**config.mk**
```make
export PLATFORM = ihp-sg13g2
export DESIGN_NAME = stream_sum
export DESIGN_NICKNAME = d
export VERILOG_FILES = /design/src/rtl/stream_sum.sv
export SDC_FILE = /design/constraint.sdc
export NUM_CORES = 1
export LEC_CHECK = 0
export ABC_AREA = 1
export BUFFER_PORTS_ARGS = -buffer_cell sg13g2_buf_4
export CORE_UTILIZATION = 38
export CTS_BUF_LIST = sg13g2_buf_8
export CTS_CLUSTER_DIAMETER = 80
export DETAILED_ROUTE_END_ITERATION = 6
export GPL_ROUTABILITY_DRIVEN = 1
export PLACE_DENSITY = 0.6
export SETUP_SLACK_MARGIN = 0.15
export SYNTH_ARGS = -nofsm -noshare
export SYNTH_HDL_FRONTEND = slang
export SYNTH_SLANG_ARGS = --single-unit
```
**constraint.sdc**
```tcl
create_clock -name clk -period 1.1 [get_ports clk]
set_clock_uncertainty 0.05 [all_clocks]
set_input_delay 0.055 -clock clk [delete_from_list [all_inputs] [get_ports clk]]
set_output_delay 0.055 -clock clk [all_outputs]
set_load 0.05 [all_outputs]
```
**src/rtl/stream_sum.sv**
```systemverilog
// Fold stage: takes a start request with element count len, sums len stream elements, returns the sum.
// Build option STREAM_SUM_SAT_EN: accumulator saturates at all-ones instead of wrapping.
`ifndef intN
`define intN 8
`endif

module stream_sum #(
  parameter int N = `intN
) (
  input  logic         clk,
  input  logic         nrst,
  input  logic         in_valid,
  output logic         in_ready,
  input  logic [N-1:0] len,
  input  logic [N-1:0] sIn,
  input  logic         sIn_valid,
  output logic         sIn_ready,
  output logic [N-1:0] sum,
  output logic         out_valid,
  input  logic         out_ready
);

  typedef enum logic [1:0] {IDLE, ACC, DONE} state_t;

  state_t       state, state_nxt;
  logic [N-1:0] acc, acc_nxt;
  logic [N-1:0] rem, rem_nxt;
  logic [N-1:0] sum_nxt;
  logic [N-1:0] acc_add;

`ifdef STREAM_SUM_SAT_EN
  logic [N:0] add_w;
  // A carry out means the true sum exceeds all-ones; clamp there for the rest of the job.
  always_comb begin
    add_w   = {1'b0, acc} + {1'b0, sIn};
    acc_add = add_w[N] ? '1 : add_w[N-1:0];
  end
`else
  always_comb acc_add = acc + sIn;
`endif

  // Handshake outputs decode the state register only.
  assign in_ready  = (state == IDLE);
  assign sIn_ready = (state == ACC);
  assign out_valid = (state == DONE);

  always_comb begin
    state_nxt = state;
    acc_nxt   = acc;
    rem_nxt   = rem;
    sum_nxt   = sum;
    case (state)
      IDLE: if (in_valid) begin
        acc_nxt = '0;
        rem_nxt = len;
        if (len == '0) begin
          state_nxt = DONE;
          sum_nxt   = '0;
        end else begin
          state_nxt = ACC;
        end
      end
      ACC: if (sIn_valid) begin
        acc_nxt = acc_add;
        rem_nxt = rem - N'(1);
        if (rem == N'(1)) begin
          state_nxt = DONE;
          sum_nxt   = acc_add;
        end
      end
      DONE: if (out_ready) state_nxt = IDLE;
      default: state_nxt = IDLE;
    endcase
  end

  always_ff @(posedge clk or negedge nrst) begin
    if (!nrst) begin
      state <= IDLE;
      acc   <= '0;
      rem   <= '0;
      sum   <= '0;
    end else begin
      state <= state_nxt;
      acc   <= acc_nxt;
      rem   <= rem_nxt;
      sum   <= sum_nxt;
    end
  end

endmodule

```
**ihp-sg13g2_excerpts/config.mk**
```make
# Some lines of ihp-sg13g2/config.mk
# A value set with ?= is a default, which the design's own settings replace.
export DONT_USE_CELLS += \
sg13g2_lgcp_1 \
sg13g2_sighold \
sg13g2_slgcp_1 \
sg13g2_dfrbp_2
export MIN_ROUTING_LAYER    ?= Metal2
export MAX_ROUTING_LAYER    ?= Metal5
```
**ihp-sg13g2_excerpts/tech.lef**
```lef
# Some lines of ihp-sg13g2/lef/sg13g2_tech.lef
LAYER Metal2
  TYPE ROUTING ;
  DIRECTION VERTICAL ;
  PITCH 0.48 ;
  WIDTH 0.20 ;
END Metal2
LAYER Metal3
  TYPE ROUTING ;
  DIRECTION HORIZONTAL ;
  PITCH 0.42 ;
  WIDTH 0.20 ;
END Metal3
LAYER Metal4
  TYPE ROUTING ;
  DIRECTION VERTICAL ;
  PITCH 0.48 ;
  WIDTH 0.20 ;
END Metal4
LAYER Metal5
  TYPE ROUTING ;
  DIRECTION HORIZONTAL ;
  PITCH 0.42 ;
  WIDTH 0.20 ;
END Metal5
# Some lines of ihp-sg13g2/lef/sg13g2_stdcell.lef
SITE CoreSite
  CLASS CORE ;
  SIZE 0.48 BY 3.78 ;
END CoreSite
```
**ihp-sg13g2_excerpts/setRC.tcl**
```tcl
# Some lines of ihp-sg13g2/setRC.tcl
# Resistance in kohm and capacitance in pF, per um of wire. Final timing uses extracted values instead.
set_layer_rc -layer Metal2 -resistance 2.53519E-03 -capacitance 1.69121E-04
set_layer_rc -layer Metal3 -resistance 1.54329E-03 -capacitance 1.82832E-04
set_layer_rc -layer Metal4 -resistance 6.31424E-04 -capacitance 1.66454E-04
set_layer_rc -layer Metal5 -resistance 6.84051E-04 -capacitance 8.57431E-05
set_wire_rc -signal -resistance 2.07259E-03 -capacitance 1.73072E-04
set_wire_rc -clock -resistance 2.48603E-03 -capacitance 1.44812E-04
```
**ihp-sg13g2_excerpts/cells.lib**
```liberty
/* Excerpt of the cell library that the flow read, with its values unchanged. It holds, for a
   selection of cell families, the type with the most total area after synthesis of the first run.
   Some cells of the worst setup path after synthesis of the first run are included. Delay tables
   are given for some arcs of that path. Where several tables fit an arc's edges, the slowest sets
   its delay; tables that set no delay on this path are left out. Everything else is left out. */
/* ihp-sg13g2/lib/sg13g2_stdcell_typ_1p20V_25C.lib */
library (sg13g2_stdcell_typ_1p20V_25C) {
  delay_model : table_lookup;
  capacitive_load_unit (1,pf);
  leakage_power_unit : "1pW";
  time_unit : "1ns";
  voltage_unit : "1V";
  nom_temperature : 25;
  nom_voltage : 1.2;
  operating_conditions (sg13g2_stdcell_typ_1p20V_25C) {
    process : 1;
    temperature : 25;
    voltage : 1.2;
  }
  lu_table_template (TIMING_DELAY_7x7ds1) {
    variable_1 : input_net_transition;
    variable_2 : total_output_net_capacitance;
  }
  cell (sg13g2_a21oi_1) {
    area : 9.072;
    cell_leakage_power : 114.477;
    pin (Y) {
      direction : "output";
      function : "!((A1*A2)+B1)";
    }
    pin (A1) {
      direction : "input";
      capacitance : 0.00301392;
    }
    pin (A2) {
      direction : "input";
      capacitance : 0.00304949;
    }
    pin (B1) {
      direction : "input";
      capacitance : 0.00287829;
    }
  }
  cell (sg13g2_a22oi_1) {
    area : 10.8486;
    pin (Y) {
      direction : "output";
      function : "!((A1*A2)+(B1*B2))";
      timing () {
        related_pin : "A1";
        timing_sense : negative_unate;
        timing_type : combinational;
        when : "(A2 * B1)";
        cell_fall (TIMING_DELAY_7x7ds1) {
          index_1 ("0.0186, 0.0966, 0.174, 0.3294, 0.6408, 1.263, 2.5074");
          index_2 ("0.001, 0.0234, 0.039, 0.0648, 0.108, 0.18, 0.3");
          values ( \
            "0.0444888, 0.13967, 0.203851, 0.309468, 0.486088, 0.779738, 1.26916", \
            "0.0760862, 0.181709, 0.246306, 0.351995, 0.528418, 0.822452, 1.31172", \
            "0.0964667, 0.219119, 0.286968, 0.394017, 0.570446, 0.864198, 1.35382", \
            "0.125164, 0.278817, 0.357611, 0.473245, 0.653671, 0.947439, 1.43627", \
            "0.165257, 0.368365, 0.467166, 0.605635, 0.80794, 1.11461, 1.60538", \
            "0.218782, 0.495993, 0.626001, 0.805434, 1.05386, 1.40935, 1.93562", \
            "0.289321, 0.667657, 0.847273, 1.08691, 1.41549, 1.86299, 2.49097" \
          );
        }
      }
    }
    pin (A1) {
      direction : "input";
      capacitance : 0.00310361;
    }
    pin (A2) {
      direction : "input";
      capacitance : 0.00309569;
    }
    pin (B1) {
      direction : "input";
      capacitance : 0.00303787;
    }
    pin (B2) {
      direction : "input";
      capacitance : 0.00301539;
    }
  }
  cell (sg13g2_dfrbpq_1) {
    area : 48.9888;
    cell_leakage_power : 510.516;
    pin (Q) {
      direction : "output";
      function : "IQ";
    }
    pin (CLK) {
      direction : "input";
      capacitance : 0.00276968;
    }
    pin (D) {
      direction : "input";
      capacitance : 0.00141962;
    }
    pin (RESET_B) {
      direction : "input";
      capacitance : 0.00508666;
    }
    ff (IQ,IQN) {
      clear : "RESET_B'";
      clocked_on : "CLK";
      next_state : "D";
    }
  }
  cell (sg13g2_o21ai_1) {
    area : 9.072;
    cell_leakage_power : 126.64;
    pin (Y) {
      direction : "output";
      function : "!((A1+A2)*B1)";
      timing () {
        related_pin : "B1";
        timing_sense : negative_unate;
        timing_type : combinational;
        when : "(!A1 * A2)";
        cell_fall (TIMING_DELAY_7x7ds1) {
          index_1 ("0.0186, 0.0966, 0.174, 0.3294, 0.6408, 1.263, 2.5074");
          index_2 ("0.001, 0.0234, 0.039, 0.0648, 0.108, 0.18, 0.3");
          values ( \
            "0.0305325, 0.125421, 0.189685, 0.295857, 0.473533, 0.769475, 1.2627", \
            "0.0513187, 0.164905, 0.230136, 0.336448, 0.514298, 0.81075, 1.30396", \
            "0.0623565, 0.198658, 0.268314, 0.376429, 0.554242, 0.850408, 1.34397", \
            "0.0764785, 0.250706, 0.332275, 0.450627, 0.633447, 0.929889, 1.42266", \
            "0.0946925, 0.325776, 0.429484, 0.57201, 0.778373, 1.08925, 1.58432", \
            "0.116567, 0.429012, 0.565673, 0.750947, 1.00547, 1.36629, 1.89842", \
            "0.139551, 0.558188, 0.747135, 0.995308, 1.33004, 1.78661, 2.42144" \
          );
        }
      }
    }
    pin (A1) {
      direction : "input";
      capacitance : 0.00337155;
    }
    pin (A2) {
      direction : "input";
      capacitance : 0.0033406;
    }
    pin (B1) {
      direction : "input";
      capacitance : 0.00320963;
    }
  }
}
```
# Yosys cells after proc, flatten, opt, wreduce, memory -nomap -nowiden
# Cells that the tools add are included.
[totals]
ff_bits = 26
wordCells = 37
mem_bits_ro = 0
mem_bits_rw = 0
latch_bits = 0
inputBits = 21
mem_count = 0
output_inout_bits = 11
[op_classes]
n_mux = 17
reduce_logical = 6
div_mod_pow = 0
addsub = 2
n_mul = 0
shifts = 0
bitwise_logic = 0
magnitude_cmp = 0
n_eq_ne = 8
[op_table]
columns = ["op", "count"]
rows = [
  ["8-bit two-way mux", 8],
  ["8-bit one-hot mux with 2 select lines", 3],
  ["2-bit two-way mux", 5],
  ["8-bit adder", 1],
  ["8-bit by 1-bit equality test with 1-bit output, second input constant", 1],
  ["8-bit zero test", 1],
  ["8-bit by 1-bit subtractor with 8-bit output, second input constant", 1],
  ["2-bit by 1-bit inequality test with 1-bit output, second input constant", 3],
  ["2-bit one-hot mux with 3 select lines", 1],
  ["5-bit AND reduction", 1],
  ["2-bit inequality test, second input constant", 2],
  ["4-bit AND reduction", 1],
  ["3-bit AND reduction", 1],
  ["2-bit by 1-bit equality test with 1-bit output, second input constant", 1],
  ["2-bit equality test, second input constant", 1],
  ["2-bit zero test", 1],
  ["2-bit nonzero test", 1],
]

# Depth between registers and ports, before layout
# Gate-level depths: netlist of the first run.
[logic_depth]
depth_word = 4
mapped_depth = 15
depth_no_buf = 15

# Worst setup path before layout of the first run
# OpenSTA, ideal clock, no wires.
[synth_timing]
kind = "reg2reg"
start = "reg state[0]"
end = "reg rem[2]"
synth_period_minus_slack_ns = 1.385
setup_time_ns = 0.128
setup_slack_ns = -0.285
required_ns = 0.922
path_stages_with_launch = 8
arrival_time_ns = 1.207
n_path_buf = 2
path_cell_list = "dfrbpq_1 > nor2_1 > a22oi_1 > buf_1 > inv_2 > buf_1 > o21ai_1 > o21ai_1"
[synth_between]
elab_chain_cells = 3
elab_cells_between_ends = 7
classes_between = "eq/ne (3); mux (1); reduce/logical (3)"
[synth_rtl]
columns = ["element", "line_no", "rtl"]
rows = [
  ["from (decl)", "25", "state_t state, state_nxt;"],
  ["from (signal assigned)", "83", "state <= state_nxt;"],
  ["2-bit zero test (*)", "--", ""],
  ["net in_ready", "13", "output logic in_ready,"],
  ["2-bit inequality test (no source line) or 2-bit nonzero test (tied branches)", "--", ""],
  ["3-bit AND reduction (no source line)", "--", ""],
  ["to (signal assigned)", "85", "rem <= rem_nxt;"],
  ["to (decl)", "27", "logic [N-1:0] rem, rem_nxt;"],
]
# The timed path passes the listed nets; every way through them passes the cells marked *.
# A chain may end at the register's enable or synchronous reset.

# Final worst setup path of the first run
[layout_timing]
start = "reg acc[0]"
end = "reg acc[6]"
[layout_between]
elab_chain_cells = 3
[layout_rtl]
columns = ["element", "line_no", "rtl"]
rows = [
  ["from (decl)", "26", "logic [N-1:0] acc, acc_nxt;"],
  ["from (signal assigned)", "84", "acc <= acc_nxt;"],
  ["8-bit adder", "39", "always_comb acc_add = acc + sIn;"],
  ["8-bit two-way mux", "63", "ACC: if (sIn_valid) begin"],
  ["8-bit one-hot mux with 2 select lines", "52", "case (state)"],
]
# No other way between the ends. The select of a mux whose other input is x is not followed.

# The excerpt's cells in the synthesized netlist of the first run
[synth_cell_usage]
columns = ["lib_cell", "count", "total_area_um2"]
rows = [
  ["dfrbpq_1", 26, 1273.7],
  ["a21oi_1", 25, 226.8],
  ["o21ai_1", 22, 199.6],
  ["a22oi_1", 3, 32.5],
  ["other types (21)", 99, 874.5],
  ["total", 175, 2607.2],
]

# Cell delays on the worst setup path before layout of the first run
# OpenSTA, ideal clock, no wires.
[synth_launch]
kind = "reg2reg"
launch_clock_arrival_ns = 0.0000
[synth_path_arcs]
columns = ["lib_cell", "pins", "edges", "input_transition_ns", "fanout", "load_cap_pF", "arc_delay_ns", "out_arrival_ns"]
rows = [
  ["dfrbpq_1", "CLK->Q", "rise->fall", 0.0000, 4, 0.0120, 0.1722, 0.1722],
  ["nor2_1", "A->Y", "fall->rise", 0.0460, 4, 0.0591, 0.3896, 0.5619],
  ["a22oi_1", "A1->Y", "rise->fall", 0.4943, 1, 0.0022, 0.1563, 0.7182],
  ["buf_1", "A->X", "fall->fall", 0.1131, 7, 0.0246, 0.1495, 0.8676],
  ["inv_2", "A->Y", "fall->rise", 0.0843, 8, 0.0235, 0.0748, 0.9424],
  ["buf_1", "A->X", "rise->rise", 0.0646, 10, 0.0315, 0.1581, 1.1005],
  ["o21ai_1", "B1->Y", "rise->fall", 0.1366, 1, 0.0031, 0.0689, 1.1694],
  ["o21ai_1", "B1->Y", "fall->rise", 0.0516, 1, 0.0014, 0.0378, 1.2072],
]
[synth_path_end]
arrival_time_ns = 1.2072
required_ns = 0.9221
setup_slack_ns = -0.2851

==> results.json, run 1 <==
{
  "yosys_most_used_dff": "dfrbpq_1",
  "layout_min_cycle_time_ns": 1.25,
  "slew_headroom": 0.905,
  "ys_seq_elements": 26,
  "area_growth_pct": 61.2,
  "rr_endpoint": "acc[6]$_DFFE_PN0P_",
  "setup_viol": 17,
  "grt_overflow": 0,
  "drt-initial-drc-count": 97,
  "start_kind": "flip-flop",
  "synth_area_sq_um": 2610,
  "grt_setup_unrepaired": "true",
  "ant_nets": 0,
  "vdd_drop_max_mv": 14.2,
  "clkSinkCount": 26,
  "die_h_microns": 118,
  "synth.distinct_cells": 25,
  "hold_viol_final": 0,
  "grt_use_metal3": 0.0897,
  "max_freq_mhz": 799,
  "drc_errors": 0,
  "ys_seq_area_frac": 0.489,
  "stdcell_count": 289,
  "setup_ws_ns": -0.152,
  "synthCells": 175,
  "r2r_slack_ns": -0.15,
  "worst-path-max-fanout": 3,
  "totalWireLength_microns": 6340,
  "ctsHoldBuffers": 0,
  "hpwlAfterDp_microns": 4730,
  "grt_first_pass_wirelength_microns": 10100,
  "endpoint_kind": "flip-flop",
  "netlist.area_leader.share": 0.489,
  "drt-metal2-wl_microns": 3770,
  "design.die.area_sq_um": 13900,
  "layout.nets": 309,
  "ys_warn_count": 1,
  "vias": 1580,
  "use_metal2": 0.180,
  "reg2reg_from": "acc[0]$_DFFE_PN0P_",
  "drtPass1Iterations": 4,
  "clockBufferDepth": 2,
  "grt_pass1_vias": 1568,
  "synth.largest_area_cell": "dfrbpq_1",
  "drive_gt1_frac": 0.405,
  "core_sq_um": 6550,
  "rr_worst_depth": 14,
  "syn-num-nets": 196,
  "path_class": "flip-flop to flip-flop",
  "num_tap_cells": 0,
  "cts_root_buf": "buf_8",
  "drv_fanout": 0,
  "clkSlewWorstSetupHoldPaths_ns": 0.03,
  "cp.required_ns": 1.07,
  "dp_worst_setup_slack_ns": -0.112,
  "drv_cap": 0,
  "pin_count": 32,
  "wl_metal4_microns": 169,
  "clock_latency_ns": 0.15,
  "cts_buffers": 5,
  "fin_util": 0.641,
  "grt_util_all_layers": 0.0645,
  "hp-class": "primary input to async pin",
  "wl_metal3_microns": 2400,
  "antenna_found_initial": 0,
  "routabilityCongestion": 0.495,
  "synth_common_cells": "26 x dfrbpq_1, 25 x a21oi_1, 22 x o21ai_1",
  "wl_per_cell_microns": 21.9,
  "antenna_cells": 0,
  "hold_slack_ns": 0.0743,
  "outcome": "complete, but fails checks",
  "violations": "negative setup slack",
  "busiest_layer": "Metal2",
  "placed_cell_area_sq_um": 3500,
  "grtUsagemetal4": 0,
  "cts_tree": "done",
  "vias_per_cell": 5.47,
  "initial_core_util": 0.398,
  "yosysMostFrequentCell": "dfrbpq_1",
  "grt_max_degree": 9,
  "pwr_density_cell_nw_per_um2": 1490,
  "row_count": 21,
  "fp.dieW_microns": 118,
  "fin_area_sq_um": 4200,
  "worst_slew_pin_slew_ns": 0.238,
  "portBuffers": 31,
  "fillCellCount": 340,
  "arrival_ns": 1.22,
  "finalCritPeriodShare": 1.14,
  "synth_area_per_cell_sq_um": 14.9,
  "dp.cells": 250,
  "yosys-top-cells-area": "dfrbpq_1 49%, a21oi_1 8.7%, o21ai_1 7.7%",
  "slew_violations": 0,
  "p_leak_nw": 184,
  "h-tree-depth": 2
}
==> cells by family (layout without fill, tap and decap cells) <==
| logic type | after synthesis | after routing | synth area share |
|---|---|---|---|
| AND/OR/NAND/NOR | 66 | 66 | 0.219 |
| buffers and inverters | 25 | 139 | 0.0682 |
| AO/OA/AOI/OAI | 50 | 50 | 0.176 |
| flip-flops | 26 | 26 | 0.489 |
| multiplexers | 2 | 2 | 0.0146 |
| XOR/XNOR | 6 | 6 | 0.0334 |
==> worst max path at each step <==
stage,start,end,slack (ns),cells after the start
final,acc[0]$_DFFE_PN0P_,acc[6]$_DFFE_PN0P_,-0.15,14
after global routing,acc[0]$_DFFE_PN0P_,sum[7]$_DFFE_PN0P_,-0.24,14
after CTS,acc[0]$_DFFE_PN0P_,acc[7]$_DFFE_PN0P_,-0.12,14
after detailed placement,rem[4]$_DFFE_PN0P_,sum[2]$_DFFE_PN0P_,-0.11,9
after global placement,acc[0]$_DFFE_PN0P_,acc[7]$_DFFE_PN0P_,-0.09,14
after floorplan,rem[6]$_DFFE_PN0P_,sum[1]$_DFFE_PN0P_,-0.06,8
==> power breakdown <==
group,internal [mW],switching (mW),total (mW)
registers,1.99,0.220,2.21
logic,1.72,1.74,3.46
clock network,0.345,0.250,0.595
total,4.05,2.21,6.26
==> flip-flops by register name (all words and copies together), names as in the netlist <==
name	count
rem	8
acc	8
state	2
sum	8
==> layout by cell type, fill, tap and decap left out, types with 2 or more instances in the layout <==
cell,instances
a21oi_1,11
a21oi_2,14
a22oi_1,3
buf_1,61
buf_16,3
buf_2,5
buf_4,31
buf_8,16
dfrbpq_1,19
dfrbpq_2,7
inv_1,14
inv_2,7
nand2_1,11
nand2_2,14
nand3_1,5
nand4_1,2
nor2_1,9
nor2_2,13
nor2b_1,3
nor3_1,2
nor4_1,2
o21ai_1,22
xor2_1,5
==> area by class of cell <==
cell class / instances / area, sq um / area share
clock buffer: 5 / 118 / 0.0281
inverter: 20 / 140 / 0.0332
clock inverter: 3 / 16.3 / 0.00389
timing repair buffer: 111 / 1330 / 0.317
sequential: 26 / 1290 / 0.306
multi-input combinational: 124 / 1310 / 0.311
==> per-stage QoR <==
step	TNS, ns	total power, mW
final	-1.68	6.26
after global routing	-3.30	6.61
after CTS	-1.16	5.93
after detailed placement	-1.27	4.70
after global placement	-0.567	4.60
after floorplan	-0.422	3.77
==> worst max-delay path, stage by stage, from the launching register on <==
cell and delay [ns]:
dfrbpq_2 0.19, nand2_2 0.05, o21ai_1 0.14, nand2_2 0.07, nand2_2 0.05, nand2_2 0.05
nand2_2 0.04, nand2_2 0.04, nand2_2 0.04, nand2_2 0.04, nand2_2 0.05, buf_1 0.08
a21oi_2 0.05, o21ai_1 0.08, a21oi_1 0.10
==> metal layers <==
metal | vias up | part of all wire
Metal3 | 45 | 0.38
Metal1 | 835 | -
Metal4 | 0 | 0.027
Metal5 | - | 0
Metal2 | 700 | 0.60
==> what timing repair did <==
action / in CTS / in global routing
gates resized for setup: 40 / 12
pin swaps: 13 / 10
setup buffers: 24 / 7
endpoints found under the setup margin: 27 / 27
Note: power is estimated with default switching activity, not from simulation.
==> inputs of run 2 (changes only) <==
--- a/config.mk
+++ b/config.mk
@@ -12,6 +12,7 @@
 export CTS_CLUSTER_DIAMETER = 80
 export DETAILED_ROUTE_END_ITERATION = 6
 export GPL_ROUTABILITY_DRIVEN = 1
+export MAX_ROUTING_LAYER = Metal4
 export PLACE_DENSITY = 0.6
 export SETUP_SLACK_MARGIN = 0.15
 export SYNTH_ARGS = -nofsm -noshare
==> constraint.sdc (replaced) <==
create_clock -name clk -period 1 [get_ports clk]
set_clock_uncertainty 0.05 [all_clocks]
set_input_delay 0.05 -clock clk [delete_from_list [all_inputs] [get_ports clk]]
set_output_delay 0.05 -clock clk [all_outputs]
set_load 0.05 [all_outputs]
==> results.json, run 2 (synthesized netlist as in run 1, its figures left out) <==
{
  "max_freq_mhz": 812,
  "r2r_slack_ns": -0.23,
  "pin_count": 32,
  "num_tap_cells": 0,
  "slowest_stage": "dfrbpq_2",
  "hp-class": "primary input to async pin",
  "routabilityCongestion": 0.613,
  "slew_violations": 0,
  "outcome": "complete, but fails checks",
  "vias": 1659,
  "cts_buffers": 5,
  "setup_ws_ns": -0.232,
  "wl_per_cell_microns": 22.2,
  "drv_cap": 0,
  "drv_fanout": 0,
  "grt_pass1_vias": 1655,
  "antenna_found_initial": 0,
  "p_comb_frac": 0.583,
  "crit_chain": "nor4_2 -> nand3_1 -> o21ai_1 -> nand3_1 -> nor2b_2 -> buf_8 -> buf_8 -> nor2_2 -> a21oi_2",
  "layout_common_cells": "69 x buf_1, 31 x buf_4, 22 x o21ai_1, 18 x dfrbpq_1, 16 x a21oi_2",
  "critPathMaxStageDelay_ns": 0.19,
  "rr_endpoint": "sum[2]$_DFFE_PN0P_",
  "cp.required_ns": 0.97,
  "drt-metal2-wl_microns": 4040,
  "row_count": 21,
  "switching_share": 0.348,
  "setup_viol": 24,
  "hold_viol_final": 0,
  "rr_worst_depth": 9,
  "internal_power_mw": 4.82,
  "crit_buf_inv": 2,
  "drt-initial-drc-count": 64,
  "endpoint_kind": "flip-flop",
  "layout.nets": 329,
  "totalWireLength_microns": 6850,
  "drtPass1Iterations": 4,
  "drive_gt1_frac": 0.430,
  "fin_area_sq_um": 4510,
  "core_sq_um": 6550,
  "portBuffers": 31,
  "violations": "negative setup slack",
  "dp_worst_setup_slack_ns": -0.213,
  "arrival_ns": 1.21,
  "p_leak_nw": 172,
  "wl_metal4_microns": 261,
  "pwr_density_cell_nw_per_um2": 1640,
  "cts_tree": "done",
  "hpwlAfterDp_microns": 4460,
  "ant_nets": 0,
  "drc_errors": 0,
  "h-tree-depth": 2,
  "grt_setup_unrepaired": "true",
  "grt_util_all_layers": 0.0883,
  "fillCellCount": 322,
  "cp_top_family": "simple AND/OR/NAND/NOR gates",
  "slew_headroom": 0.910,
  "top_regs": "acc: 8 flops, rem: 8 flops, sum: 8 flops",
  "total_power_mw": 7.39,
  "die_h_microns": 118,
  "reg2reg_from": "rem[3]$_DFFE_PN0P_",
  "grt_max_degree": 9,
  "regArea_sq_um": 1290,
  "ctsHoldBuffers": 0,
  "multiInputGateArea_sq_um": 1330,
  "fp.dieW_microns": 118,
  "grt_overflow": 0,
  "worst_slew_pin_slew_ns": 0.226,
  "initial_core_util": 0.398,
  "power.switching_mw": 2.57,
  "layout_commonest_cell": "buf_1",
  "start_kind": "flip-flop",
  "clkSlewWorstSetupHoldPaths_ns": 0.03,
  "grt_first_pass_wirelength_microns": 9960,
  "p_clk_frac": 0.090,
  "clkSinkCount": 26,
  "layout_min_cycle_time_ns": 1.23,
  "cts_root_buf": "buf_8",
  "finalCritPeriodShare": 1.23,
  "clock_latency_ns": 0.15,
  "placed_cell_area_sq_um": 3640,
  "clockBufferDepth": 2,
  "p_seq_frac": 0.327,
  "antenna_cells": 0,
  "path_class": "flip-flop to flip-flop",
  "design.die.area_sq_um": 13900,
  "area_growth_pct": 72.8,
  "worst-path-max-fanout": 6,
  "wl_metal3_microns": 2550,
  "cp-startpoint": "rem[3]$_DFFE_PN0P_",
  "vias_per_cell": 5.37,
  "vdd_drop_max_mv": 20.2
}
run 2: changes by cell type in the layout (fill, tap and decap cells not counted), sizes merged:
cell | previous run | this run
buf | 116 | 136
run 2: stage by stage:
stage	setup TNS, ns	instances	hold slack (ns)	utilization
6_report	-3.79	309	0.0689	0.687
5_1_grt	-5.81	309	0.0601	0.687
4_1_cts	-2.61	296	0.0645	0.630
3_5_place_dp	-3.32	263	0.222	0.555
3_3_place_gp	-2.63	263	0.221	0.555
2_1_floorplan	-1.76	175	0.0970	-
run 2: area by class of cell:
| type | count | area share |
|---|---|---|
| Timing Repair Buffer | 131 | 0.359 |
| Multi-Input combinational cell | 124 | 0.294 |
| Sequential cell | 26 | 0.286 |
| Inverter | 20 | 0.0310 |
| Clock buffer | 5 | 0.0262 |
| Clock inverter | 3 | 0.00362 |
run 2: how the worst max path moves through the flow:
stage / endpoint / slack [ns] / cells past startpoint
global placement: acc[7]$_DFFE_PN0P_ / -0.18 / 14
global route: sum[7]$_DFFE_PN0P_ / -0.33 / 8
detailed placement: sum[6]$_DFFE_PN0P_ / -0.21 / 9
CTS: acc[7]$_DFFE_PN0P_ / -0.20 / 14
floorplan: sum[1]$_DFFE_PN0P_ / -0.16 / 8
finish: sum[2]$_DFFE_PN0P_ / -0.23 / 9
run 2: routing by layer:
layer | vias to the layer above | part of all wire | GRT usage
Metal5 | - | 0 | -
Metal4 | 0 | 0.038 | 0.00342
Metal3 | 46 | 0.37 | 0.0902
Metal2 | 740 | 0.59 | 0.171
Metal1 | 873 | - | -
run 2: what timing repair did:
item / 4_1_cts / 5_1_grt
gates resized for setup: 32 / 29
cloned: 0 / 0
setup endpoints to repair: 27 / 27
setup buffers: 25 / 13
pin swaps: 13 / 17
run 2: power groups by stage:
| stage | Sequential (mW) | Combinational, mW | Clock [mW] |
|---|---|---|---|
| CTS | 2.41 | 3.46 | 0.662 |
| global route | 2.45 | 4.61 | 0.705 |
| floorplan | 2.62 | 1.52 | 0 |
| finish | 2.42 | 4.31 | 0.663 |
| detailed placement | 2.41 | 2.89 | 0 |
| global placement | 2.40 | 2.83 | 0 |
run 2: worst register-to-register path: stages, from the launching register on:
cell and delay (ns):
dfrbpq_2 0.19, nor4_2 0.14, nand3_1 0.09, o21ai_1 0.15
nand3_1 0.14, nor2b_2 0.08, buf_8 0.10, buf_8 0.08
nor2_2 0.03, a21oi_2 0.05
==> inputs of run 3 (changes only) <==
--- a/config.mk
+++ b/config.mk
@@ -13,7 +13,7 @@
 export DETAILED_ROUTE_END_ITERATION = 6
 export GPL_ROUTABILITY_DRIVEN = 1
 export MAX_ROUTING_LAYER = Metal4
-export PLACE_DENSITY = 0.6
+export PLACE_DENSITY = 0.58
 export SETUP_SLACK_MARGIN = 0.15
 export SYNTH_ARGS = -nofsm -noshare
 export SYNTH_HDL_FRONTEND = slang
==> constraint.sdc (replaced) <==
create_clock -name clk -period 1.4 [get_ports clk]
set_clock_uncertainty 0.05 [all_clocks]
set_input_delay 0.07 -clock clk [delete_from_list [all_inputs] [get_ports clk]]
set_output_delay 0.07 -clock clk [all_outputs]
set_load 0.05 [all_outputs]
==> results.json, run 3 (synthesized netlist as in run 1, its figures left out) <==
{
  "rr_worst_depth": 8,
  "layout.nets": 270,
  "top_regs": "acc: 8 flops, rem: 8 flops, sum: 8 flops",
  "die_h_microns": 118,
  "antenna_found_initial": 0,
  "portBuffers": 31,
  "cts_tree": "done",
  "slew_headroom": 0.893,
  "grt_setup_unrepaired": "true",
  "ant_nets": 0,
  "grt_max_degree": 9,
  "dp.cells": 214,
  "grt_overflow": 0,
  "row_count": 21,
  "area_growth_pct": 35.2,
  "use_metal2": 0.132,
  "layout_commonest_cell": "buf_1",
  "core_sq_um": 6550,
  "grt_util_all_layers": 0.0747,
  "stdcell_count": 249,
  "hold_viol_final": 0,
  "total_power_mw": 4.05,
  "max_freq_mhz": 767,
  "cts_root_buf": "buf_8",
  "design.die.area_sq_um": 13900,
  "reg2reg_from": "rem[4]$_DFFE_PN0P_",
  "wl_metal3_microns": 2240,
  "totalWireLength_microns": 5470,
  "arrival_ns": 1.27,
  "grt_first_pass_wirelength_microns": 8420,
  "worst-path-max-fanout": 6,
  "p_leak_nw": 210,
  "wl_per_cell_microns": 22.0,
  "fillCellCount": 388,
  "routabilityCongestion": 0.613,
  "vdd_drop_max_mv": 9.47,
  "layout_common_cells": "37 x buf_1, 31 x buf_4, 23 x a21oi_1, 22 x o21ai_1, 22 x dfrbpq_1",
  "cp.required_ns": 1.37,
  "cp-startpoint": "rem[4]$_DFFE_PN0P_",
  "num_tap_cells": 0,
  "vias_per_cell": 5.62,
  "grt_pass1_vias": 1385,
  "path_class": "flip-flop to flip-flop",
  "layout_min_cycle_time_ns": 1.30,
  "worst_slew_pin_slew_ns": 0.269,
  "setup.worst_path.end": "sum[2]$_DFFE_PN0P_",
  "drt-initial-drc-count": 58,
  "drv_cap": 0,
  "multiInputGateArea_sq_um": 1220,
  "start_kind": "flip-flop",
  "antenna_cells": 0,
  "pwr_density_cell_nw_per_um2": 1150,
  "pin_count": 32,
  "drt-metal2-wl_microns": 3080,
  "drtPass1Iterations": 4,
  "drv_fanout": 0,
  "fin_tns_setup_ns": 0,
  "grtUsagemetal4": 0.00308,
  "cts_buffers": 5,
  "r2r_slack_ns": 0.1,
  "vias": 1400,
  "drc_errors": 0,
  "initial_core_util": 0.398,
  "grt_use_metal3": 0.0859,
  "endpoint_kind": "flip-flop",
  "slew_violations": 0,
  "setup_viol": 0,
  "fp.dieW_microns": 118,
  "outcome": "complete, no violations",
  "hp-class": "primary input to async pin",
  "clkSinkCount": 26,
  "clkSlewWorstSetupHoldPaths_ns": 0.03,
  "h-tree-depth": 2,
  "hpwlAfterDp_microns": 4020,
  "clockBufferDepth": 2,
  "drive_gt1_frac": 0.293,
  "rr_endpoint": "sum[2]$_DFFE_PN0P_",
  "finalCritPeriodShare": 0.931,
  "clock_latency_ns": 0.14,
  "wl_metal4_microns": 153,
  "regArea_sq_um": 1280,
  "placed_cell_area_sq_um": 3090,
  "busiest_layer": "Metal2",
  "fin_area_sq_um": 3530
}
-- run 3: per-stage QoR --
stage               setup slack (ns)   util  hold slack, ns
finish                        0.0961  0.538          0.0715
global route                 0.00365  0.538          0.0726
CTS                            0.127  0.516          0.0709
detailed placement            0.0522  0.471           0.224
global placement              0.0812  0.471           0.216
floorplan                      0.222      -           0.117
-- run 3: metal layers --
layer	vias to the layer above	part of all wire
Metal2	618	0.56
Metal5	-	0
Metal3	27	0.41
Metal1	755	-
Metal4	0	0.028
-- run 3: where the power goes --
group	total (mW)	internal, mW	switching [mW]
registers	1.72	1.55	0.167
logic	1.88	0.779	1.10
clock network	0.455	0.268	0.186
-- run 3: worst min path at each step --
stage	from	endpoint	slack, ns	depth (start not counted)
after floorplan	nrst	acc[0]$_DFFE_PN0P_	0.12	0
after global placement	nrst	rem[0]$_DFFE_PN0P_	0.22	1
after detailed placement	nrst	rem[0]$_DFFE_PN0P_	0.22	1
after CTS	nrst	rem[0]$_DFFE_PN0P_	0.07	1
after global routing	nrst	rem[0]$_DFFE_PN0P_	0.07	1
final	nrst	rem[0]$_DFFE_PN0P_	0.07	1
-- run 3: area by class of cell --
class,count,share of cell area
multi-input combinational,124,0.346
clock buffer,5,0.0335
sequential,26,0.363
clock inverter,2,0.00309
timing repair buffer,72,0.222
inverter,20,0.0314
-- run 3: what timing repair did --
item | 4_1_cts | 5_1_grt
hold buffers | 0 | 0
setup buffers | 14 | 14
resized for setup | 10 | 12
setup endpoints to repair | 9 | 19
pin swaps | 6 | 15
-- run 3: critical path, stage by stage, from the launching register on --
cell	delay [ns]
dfrbpq_2	0.19
nor4_2	0.15
nand3_1	0.10
o21ai_1	0.14
nand3_1	0.15
nor2b_2	0.18
buf_8	0.13
nor2_2	0.03
a21oi_1	0.06
